**src/rtl/coin_pulse_classifier.sv**
```systemverilog
// coin_pulse_classifier: measures how long a coin holds the debounced sensor
// high and sorts it into 10/5/2/1 baht or reject, emitting a one-cycle strobe.
// Optional build macro: PIGGY_REJECT_TALLY_EN adds a saturating reject tally
// on reject_count. Without it, reject_count is tied to zero.
module coin_pulse_classifier #(
  parameter int CNT_W   = 12,
  parameter int T1_MIN  = 100,
  parameter int T2_MIN  = 200,
  parameter int T5_MIN  = 400,
  parameter int T10_MIN = 800,
  parameter int T_MAX   = 1600,
  parameter int GAP_CYC = 500
) (
  input  logic       clk,
  input  logic       rst,
  input  logic       sense_in,
  output logic       coin_10,
  output logic       coin_5,
  output logic       coin_2,
  output logic       coin_1,
  output logic       reject,
  output logic       busy,
  output logic [7:0] reject_count
);

  localparam int GAP_W = (GAP_CYC < 2) ? 1 : $clog2(GAP_CYC + 1);

  localparam logic [CNT_W-1:0] T1_C   = CNT_W'(T1_MIN);
  localparam logic [CNT_W-1:0] T2_C   = CNT_W'(T2_MIN);
  localparam logic [CNT_W-1:0] T5_C   = CNT_W'(T5_MIN);
  localparam logic [CNT_W-1:0] T10_C  = CNT_W'(T10_MIN);
  localparam logic [CNT_W-1:0] TMAX_C = CNT_W'(T_MAX);
  localparam logic [GAP_W-1:0] GAP_C  = GAP_W'(GAP_CYC);

  typedef enum logic [1:0] {IDLE, MEASURE, JAM, GAP} state_t;

  state_t             state;
  logic [CNT_W-1:0]   cnt;
  logic [GAP_W-1:0]   gap;
  logic               s_q;
  logic               rise;

  // s_q resets high so a line already high at reset release is never a rising edge
  assign rise = sense_in & ~s_q;

  // Pulse-width FSM; strobes and busy are registered and strobes default low each cycle
  always_ff @(posedge clk) begin
    if (rst) begin
      state   <= IDLE;
      cnt     <= '0;
      gap     <= '0;
      s_q     <= 1'b1;
      coin_10 <= 1'b0;
      coin_5  <= 1'b0;
      coin_2  <= 1'b0;
      coin_1  <= 1'b0;
      reject  <= 1'b0;
      busy    <= 1'b0;
    end else begin
      s_q     <= sense_in;
      coin_10 <= 1'b0;
      coin_5  <= 1'b0;
      coin_2  <= 1'b0;
      coin_1  <= 1'b0;
      reject  <= 1'b0;
      case (state)
        IDLE: begin
          if (rise) begin
            cnt   <= CNT_W'(1);
            state <= MEASURE;
            busy  <= 1'b1;
          end
        end
        MEASURE: begin
          if (sense_in) begin
            cnt <= cnt + 1'b1;
            // cnt is about to pass T_MAX: the coin is stuck, flag it once
            if (cnt == TMAX_C) begin
              reject <= 1'b1;
              state  <= JAM;
            end
          end else begin
            if (cnt < T1_C)       reject  <= 1'b1;
            else if (cnt < T2_C)  coin_1  <= 1'b1;
            else if (cnt < T5_C)  coin_2  <= 1'b1;
            else if (cnt < T10_C) coin_5  <= 1'b1;
            else                  coin_10 <= 1'b1;
            gap   <= GAP_C;
            state <= GAP;
          end
        end
        JAM: begin
          if (!sense_in) begin
            gap   <= GAP_C;
            state <= GAP;
          end
        end
        GAP: begin
          // sensor activity is ignored until the lockout expires
          if (gap == '0) begin
            state <= IDLE;
            busy  <= 1'b0;
          end else begin
            gap <= gap - 1'b1;
          end
        end
        default: begin
          state <= IDLE;
          busy  <= 1'b0;
        end
      endcase
    end
  end

`ifdef PIGGY_REJECT_TALLY_EN
  logic [7:0] tally;

  // Saturating count of reject strobes, cleared only by reset
  always_ff @(posedge clk) begin
    if (rst)                          tally <= 8'h00;
    else if (reject && tally != 8'hFF) tally <= tally + 8'h01;
  end

  assign reject_count = tally;
`else
  assign reject_count = 8'h00;
`endif

endmodule

```
**config.mk**
```make
export PLATFORM = ihp-sg13g2
export DESIGN_NAME = coin_pulse_classifier
export DESIGN_NICKNAME = d
export VERILOG_FILES = /design/src/rtl/coin_pulse_classifier.sv
export SDC_FILE = /design/constraint.sdc
export NUM_CORES = 1
export LEC_CHECK = 0
export ABC_AREA = 1
export BUFFER_PORTS_ARGS = -buffer_cell sg13g2_buf_4
export CORE_ASPECT_RATIO = 1.1
export CORE_MARGIN = 22
export CORE_UTILIZATION = 45
export DETAILED_ROUTE_END_ITERATION = 6
export HOLD_SLACK_MARGIN = 0.06
export PLACE_DENSITY = 0.67
export SLEW_MARGIN = 20
export SYNTH_ARGS = -nofsm -noshare
export SYNTH_HDL_FRONTEND = slang
export SYNTH_SLANG_ARGS = --single-unit
```
**constraint.sdc**
```tcl
create_clock -name clk -period 4.2 [get_ports clk]
set_clock_uncertainty 0.15 [all_clocks]
set_input_delay 0.21 -clock clk [delete_from_list [all_inputs] [get_ports clk]]
set_output_delay 0.21 -clock clk [all_outputs]
set_load 0.01 [all_outputs]
```
==> results by group, run 1 <==
Status
  – Status: complete, no violations

Floorplan
  – Num ports: 17
  – Core ar.: 6430 um^2
  – Die Span X: 121 um
  – Row count: 22
  – Tap Count: 0
  – Initial core utilization: 46.2%
  – Die height: 129 um
  – Die area: 15700 um^2

Worst setup path
  – Max stage delay on crit path: 0.29 ns
  – Critical path class: reg -> reg
  – Critical Path Fanout Max: 8
  – Most used cell, CP: nand2_2
  – Delay-heaviest family, CP: simple AND/OR/NAND/NOR gates
  – WP data required: 4.14 ns
  – Slowest CP cell: nand4_1
  – Setup crit start kind: flip-flop
  – Crit. End Element: flip-flop
  – Worst EP arrival: 1.71 ns
  – Worst-path cell chain: nor2_2 -> nand4_1 -> nor3_2 -> nand3_1 -> nand2_2 -> buf_1 -> nand2_2 -> a21oi_2 -> nor2b_1
  – CP Buf/Inv Count: 1
  – Reg2reg setup slack: 2.44 ns

Timing
  – Final hold vios: 0
  – TNS Setup: 0 ns
  – Max-slew violations: 0
  – Slew @ Worst Pin: 0.308 ns
  – Hold Slack: 0.0894 ns
  – Min cycle time layout: 1.76 ns
  – # setup viols final: 0
  – Max Fclk: 567 MHz
  – Max_slew headroom: 87.7%
  – Final period util: 42.0%
  – Unrepaired setup endpoints after global routing: false
  – Max-fanout violation count: 0

GRT
  – Vias in the first global route: 1338
  – Global-route wire length before repair: 7.19 mm
  – Grt total ovfl: 0
  – Total track usage: 4.28%
  – Largest net degree at the start of global routing: 9
  – Antenna violations before repair: 0

Power
  – Sw Share: 26.1%
  – PwrDens: 233 nW/um^2
  – Internal: 0.000595 W
  – Combinational Power Share: 22.6%
  – Flop pwr share: 59.5%
  – Pleak: 194 nW
  – Switching Power: 0.000210 W
  – Peak VDD IR: 1860 uV
  – Clock power share: 17.9%

Route
  – Routed len/inst: 16.0 um
  – Antenna-violating nets left: 0
  – Initial DRC Count: 58
  – Post-Route WL: 4.30 mm
  – Highest routed metal layer: Metal4
  – Metal3 WL post-DR: 1.83 mm
  – Metal2 wire length: 2.40 mm
  – Pre-antenna DRT Iters: 4
  – Number of vias per cell: 5.08
  – Metal4 wire len: 69 um
  – Routed via count: 1361
  – # DRC: 0

Run
  – Max-Cap Viols: 0

Cells and area
  – Fillers: 403
  – Final core utilization: 53.7%
  – Most frequent cells in the layout: inv_1 (38), nor2_1 (31), dfrbpq_1 (30), tiehi (30), nand2_1 (28)
  – Commonest non-fill, non-tap cell in the layout: inv_1
  – Net count, final: 271
  – Fraction of layout cells with a size suffix above 1: 8.58%
  – Layout area overhead: 16.3%
  – Diode count: 0

Clock tree
  – CTS Buf Count: 9
  – Clock Latency Late Sink: 0.22 ns
  – Clock-pin slew on the worst setup and hold paths: 0.04 ns
  – Root Buffer: buf_4
  – CTS sink count: 30
  – Setup repair bufs after CTS: 0
  – Longest Clk Path Bufs: 2
  – Post_cts resized: 0
  – H-tree depth: 3
  – CTS tree: built

Placed design
  – DP HPWL: 3.46 mm
  – Gpl congestion: 0.489
  – IO Port Bufs: 8

Synth
  – Synth Instances: 217
  – Yosys warns: 1
  – Synth Register Bits: 30
  – Sequential share of the synthesized area: 49.5%
  – Netlist cell types: 25
  – Avg Cell Area, Syn: 13.7 um^2
  – Cell Area, Synth: 2970 um^2

Min path
  – Hold crit path type: in -> reg
## cells in the mapped netlist
cell type	number	area, um^2
a21oi_2	1	14.5
o21ai_1	13	118
a21o_1	1	12.7
a21oi_1	16	145
inv_1	36	196
xnor2_1	1	14.5
nand3_1	20	181
and2_1	2	18.1
buf_8	1	23.6
nor2_2	1	10.9
nand2_2	2	21.8
nand3b_1	3	38.1
tielo	1	7.26
nand4_1	1	10.9
nor3_2	1	16.3
tiehi	1	7.26
nor4_1	2	21.8
nor2b_1	1	9.07
buf_1	8	58.1
nand2_1	28	203
inv_2	1	7.26
nand2b_1	1	9.07
nor2_1	31	225
nor3_1	14	127
dfrbpq_1	30	1470
## worst paths after layout
check | cells past startpoint | end | startpoint
setup / recovery | 9 | gap[3] | gap[0]
hold / removal | 3 | busy | sense_in
hold reg to reg | 2 | cnt[2] | cnt[2]
setup reg to reg | 9 | gap[3] | gap[0]
## per-stage QoR
step / cells / area (um^2) / setup WS, ns / power, W
after floorplan: 253 / 3230 / 2.80 / 0.000622
after global routing: 268 / 3450 / 2.31 / 0.000848
after detailed placement: 256 / 3290 / 2.46 / 0.000662
final: 268 / 3450 / 2.44 / 0.000805
after global placement: 256 / 3290 / 2.55 / 0.000660
after CTS: 268 / 3450 / 2.45 / 0.000809
## power by group through the flow
| stage | logic (W) | registers, W | clock network, W |
|---|---|---|---|
| finish | 0.000182 | 0.000479 | 0.000144 |
| detailed placement | 0.000179 | 0.000484 | 0 |
| global placement | 0.000177 | 0.000483 | 0 |
| global route | 0.000206 | 0.000483 | 0.000158 |
| floorplan | 0.000145 | 0.000477 | 0 |
| CTS | 0.000180 | 0.000479 | 0.000149 |
## state kept, by name, summed over array words and instances (netlist names)
name	cells
cnt	12
gap	9
state	2
busy	1
coin_1	1
coin_10	1
coin_2	1
coin_5	1
reject	1
s_q	1
## worst reg2reg max path, stage delays in order (launching register included)
cell and delay, ns:
dfrbpq_1 0.20, nor2_2 0.10, nand4_1 0.29, nor3_2 0.20, nand3_1 0.14, nand2_2 0.06
buf_1 0.15, nand2_2 0.17, a21oi_2 0.09, nor2b_1 0.09
## metal layers
layer,vias to the layer above,track usage (%)
Metal4,0,0
Metal1,773,-
Metal3,24,6.27
Metal2,564,11.6
Metal5,-,0
## kinds of logic after synthesis
logic type	count (synthesis)	synth area share, %
buf+inv	46	9.60
flops	30	49.5
compound gates	31	9.79
xor+xnor	1	0.489
simple gates	107	30.1
other cells	2	0.489
## final cells by class
cell class	count	area, um^2	share of cell area (%)
Multi-Input combinational cell	139	1200	34.7
Sequential cell	30	1470	42.6
Clock buffer	9	131	3.79
Timing Repair Buffer	13	161	4.68
Tie cell	38	276	8.00
Clock inverter	2	10.9	0.316
Inverter	37	203	5.89
## what timing repair did
action	CTS	global route
endpoints found under the hold margin	1	0
hold buffers	1	0
endpoints found under the setup margin	0	0
Power figures use the tool's default switching activity.
==> inputs of run 2 (changes only) <==
clock period = 1.7 ns   (was 4.2 ns; I/O delays follow)
==> run 2 against run 1 <==
Against the previous run: utilization up 0.62 points; register-to-register slack worse by 2.3 ns; worst setup slack worse by 2.3 ns; fmax up 16%; flip-flop and latch count unchanged; total power up 150%; critical endpoint is now cnt[11].
==> results by group, run 2 (synthesis gave the netlist of run 1 again) <==
Cells and area
  – Footprint of the multi-input gates: 1200 um^2
  – Top Registers: cnt x12, gap x9, state x2
  – Net count, final: 274
  – Most frequent cells in the layout: inv_1 (38), nor2_1 (31), dfrbpq_1 (30), tiehi (30), nand2_1 (28)
  – Storage element area: 1470 um^2
  – Max reg flops: 12
  – Post-route cell area: 3490 um^2
  – Top reg by flops: cnt
  – Diode count: 0
  – Fraction of layout cells with a size suffix above 1: 8.49%
  – Fillers: 374
  – Commonest non-fill, non-tap cell in the layout: inv_1
  – Layout area overhead: 17.6%

Worst setup path
  – Setup crit start kind: flip-flop
  – CP Buf/Inv Count: 2
  – Worst EP arrival: 1.46 ns
  – Slowest CP cell: dfrbpq_1
  – Delay-heaviest family, CP: simple AND/OR/NAND/NOR gates
  – Max stage delay on crit path: 0.20 ns
  – Worst r2r src: state[0]
  – Critical path class: reg -> reg
  – Critical Path Fanout Max: 8
  – WP data required: 1.65 ns
  – Most used cell, CP: nor2_1
  – CP Launch Point: state[0]
  – Crit. End Element: flip-flop
  – Worst-path cell chain: inv_1 -> nor2_1 -> inv_1 -> nor2_1 -> nand2b_1 -> nand2_1 -> nor3_1 -> nand2_1 -> xnor2_1 -> nor2_1

Floorplan
  – Row count: 22
  – Die area: 15700 um^2
  – Tap Count: 0
  – Die height: 129 um
  – Die Span X: 121 um
  – Initial core utilization: 46.2%
  – Core ar.: 6430 um^2
  – Num ports: 17

Clock tree
  – CTS Buf Count: 9
  – Clock-pin slew on the worst setup and hold paths: 0.04 ns
  – Setup repair bufs after CTS: 0
  – CTS tree: built
  – Root Buffer: buf_4
  – H-tree depth: 3
  – Clock Latency Late Sink: 0.22 ns
  – CTS sink count: 30
  – Longest Clk Path Bufs: 2

Route
  – Post-Route WL: 4.26 mm
  – Number of vias per cell: 4.99
  – Routed len/inst: 15.7 um
  – Antenna-violating nets left: 0
  – Routed via count: 1352
  – # DRC: 0
  – Pre-antenna DRT Iters: 4
  – Initial DRC Count: 37

Min path
  – Hold crit path type: reg -> reg
  – Hold path start: gap[3]

GRT
  – Grt total ovfl: 0
  – Antenna violations before repair: 0
  – Largest net degree at the start of global routing: 9
  – Vias in the first global route: 1373
  – Global-route wire length before repair: 7.29 mm
  – Total track usage: 4.35%

Timing
  – Min cycle time layout: 1.52 ns
  – Max-slew violations: 0
  – Max_slew headroom: 92.2%
  – Max Fclk: 660 MHz
  – Final period util: 89.1%
  – Unrepaired setup endpoints after global routing: false
  – # setup viols final: 0
  – TNS Setup: 0 ns
  – Final hold vios: 0
  – Slew @ Worst Pin: 0.197 ns
  – Max-fanout violation count: 0

Placed design
  – IO Port Bufs: 8
  – DP HPWL: 3.41 mm
  – Instance area after placement: 3300 um^2
  – Gpl congestion: 0.489

Power
  – Peak VDD IR: 5490 uV
  – Pleak: 196 nW
  – PwrDens: 572 nW/um^2

Status
  – Status: complete, no violations

Run
  – Max-Cap Viols: 0
run 2: per-stage QoR:
stage	setup slack [ns]	power [W]	std cells	util [%]	hold slack, ns
final	0.185	0.00200	271	54.3	0.152
after detailed placement	0.203	0.00164	257	51.3	0.0932
after global routing	0.0239	0.00211	271	54.3	0.162
after floorplan	0.304	0.00154	253	-	0.0581
after global placement	0.265	0.00164	257	51.3	0.0978
after CTS	0.190	0.00201	271	54.3	0.158
run 2: worst paths after layout:
check	to	slack (ns)	cells past startpoint
setup reg to reg	cnt[11]	0.18	10
setup / recovery	cnt[11]	0.18	10
hold reg to reg	gap[3]	0.15	2
hold / removal	gap[3]	0.15	2
run 2: area by class of cell:
class,count,area share [%]
Inverter,37,5.82
Clock buffer,9,3.74
Tie cell,38,7.90
Multi-Input combinational cell,139,34.3
Sequential cell,30,42.1
Timing Repair Buffer,16,5.77
Clock inverter,2,0.312
run 2: report_power, final:
| group | switching, W | internal, W |
|---|---|---|
| Combinational | 0.000295 | 0.000165 |
| Clock | 0.000158 | 0.000196 |
| Sequential | 0.0000610 | 0.00112 |
| Total | 0.000514 | 0.00148 |
run 2: routing by layer:
metal | wire [um] | track usage [%] | vias up
Metal5 | 0 | 0 | -
Metal4 | 73 | 0 | 0
Metal3 | 1880 | 6.55 | 13
Metal2 | 2310 | 11.5 | 556
Metal1 | - | - | 783
run 2: worst min-delay path, stage by stage, from the launching register on:
cell and delay, ns:
dfrbpq_1 0.19, a21oi_1 0.05, nor2b_1 0.03
run 2: what timing repair did:
action,4_1_cts,5_1_grt
hold buffers,3,0
gates resized for setup,0,0
endpoints found under the hold margin,9,0
==> inputs of run 3 (changes only) <==
REMOVE_ABC_BUFFERS = 1   (was not set)
==> run 3 against run 2 <==
Against the previous run: cell count unchanged; utilization shrank 0.14 points; critical path depth is 2 lower; worst setup slack improved by 0.052 ns; first-iteration DRC count increased by 46%; worst hold slack is essentially flat; final area decreased by 0.26%; flip-flop and latch count unchanged; via count grew 3.0%; clock power is 2% higher; sequential share of layout area grew 0.11 points; total power up 0.93%; highest routed layer unchanged.
==> results by group, run 3 (synthesis gave the netlist of run 1 again) <==
Status
  – Status: complete, no violations

Worst setup path
  – Setup crit start kind: flip-flop
  – Critical path class: reg -> reg
  – WP data required: 1.63 ns
  – Critical Path Fanout Max: 6
  – Crit. End Element: flip-flop
  – Worst EP arrival: 1.40 ns

Clock tree
  – Clock Latency Late Sink: 0.22 ns
  – Longest Clk Path Bufs: 2
  – CTS sink count: 30
  – H-tree depth: 3
  – CTS tree: built
  – Clock-pin slew on the worst setup and hold paths: 0.04 ns
  – Root Buffer: buf_4
  – CTS Buf Count: 9

Cells and area
  – Fillers: 391
  – Fraction of layout cells with a size suffix above 1: 8.49%
  – Max reg flops: 12
  – Storage element area: 1470 um^2
  – Commonest non-fill, non-tap cell in the layout: inv_1
  – Top reg by flops: cnt
  – Top Registers: cnt x12, gap x9, state x2
  – Net count, final: 274
  – Diode count: 0
  – Most frequent cells in the layout: inv_1 (38), nor2_1 (31), dfrbpq_1 (30), tiehi (30), nand2_1 (28)
  – Footprint of the multi-input gates: 1200 um^2
  – Layout area overhead: 17.3%

Placed design
  – IO Port Bufs: 8
  – Gpl congestion: 0.453
  – DP HPWL: 3.63 mm

Timing
  – Slew @ Worst Pin: 0.175 ns
  – Max-slew violations: 0
  – TNS Setup: 0 ns
  – Min cycle time layout: 1.46 ns
  – # setup viols final: 0
  – Max Fclk: 683 MHz
  – Max-fanout violation count: 0
  – Unrepaired setup endpoints after global routing: false
  – Final hold vios: 0
  – Final period util: 86.1%
  – Max_slew headroom: 93.0%
  – Hold Slack: 0.152 ns

Route
  – Routed len/inst: 16.7 um
  – Post-Route WL: 4.54 mm
  – Number of vias per cell: 5.14
  – Pre-antenna DRT Iters: 4
  – # DRC: 0
  – Metal4 wire len: 66 um
  – Routed via count: 1392
  – Initial DRC Count: 54
  – Antenna-violating nets left: 0
  – Metal3 WL post-DR: 1.83 mm
  – Metal2 wire length: 2.65 mm

Floorplan
  – Die height: 129 um
  – Row count: 22
  – Initial core utilization: 46.2%
  – Core ar.: 6430 um^2
  – Die Span X: 121 um
  – Num ports: 17
  – Die area: 15700 um^2
  – Tap Count: 0

Run
  – Max-Cap Viols: 0

GRT
  – Total track usage: 4.62%
  – Vias in the first global route: 1400
  – Grt total ovfl: 0
  – Largest net degree at the start of global routing: 9
  – Antenna violations before repair: 0
  – Global-route wire length before repair: 7.63 mm

Min path
  – Hold crit path type: reg -> reg

Power
  – Pleak: 193 nW
  – Peak VDD IR: 3570 uV
  – PwrDens: 579 nW/um^2
[run 3: changes by cell type in the layout (fill, tap and decap cells not counted)]
| cell | delta |
|---|---|
| dlygate4sd3_1 | -1 |
| buf_1 | +1 |
[run 3: final timing paths]
check          from     end  slack (ns)  cells after the start
min          gap[3]  gap[3]        0.15                      2
min reg2reg  gap[3]  gap[3]        0.15                      2
max reg2reg  gap[0]  gap[1]        0.24                      8
max          gap[0]  gap[1]        0.24                      8
[run 3: report_power, final]
part / internal, W / switching, W
sequential: 0.00112 / 0.0000621
combinational: 0.000164 / 0.000306
clock: 0.000196 / 0.000166
total: 0.00148 / 0.000534
[run 3: repair_timing]
action,in CTS,in global routing
setup buffers,0,0
resized for setup,0,0
endpoints found under the hold margin,12,0
hold buffers,2,0
[run 3: critical path, stage by stage (launching register included)]
cell and delay, ns:
dfrbpq_1 0.21, nor2_2 0.10, nand4_1 0.15, nor3_2 0.17, nand3_1 0.12, nand2_2 0.08
buf_1 0.14, nand3_1 0.11, a21oi_1 0.11
[run 3: layout make-up]
class / instances / share of cell area (%)
clock buffers: 9 / 3.75
clock inverters: 2 / 0.313
inverters: 37 / 5.84
multi-input cells: 139 / 34.4
flip-flops and latches: 30 / 42.2
tie cells: 38 / 7.92
repair buffers: 16 / 5.53
[run 3: through the flow]
stage          util [%]  setup slack, ns  area [um^2]  instances  power (W)
6_report           54.2            0.237         3480        271    0.00201
5_1_grt            54.2           0.0979         3480        271    0.00213
4_1_cts            54.2            0.238         3480        271    0.00203
3_5_place_dp       51.4            0.264         3310        258    0.00165
3_3_place_gp       51.4            0.260         3310        258    0.00164
2_1_floorplan         -            0.304         3150        244    0.00153
[run 3: routing by layer]
metal	global-route usage, %	part of all wire, %
Metal2	12.5	58
Metal3	6.73	40
Metal4	0	1.5
Metal5	0	0
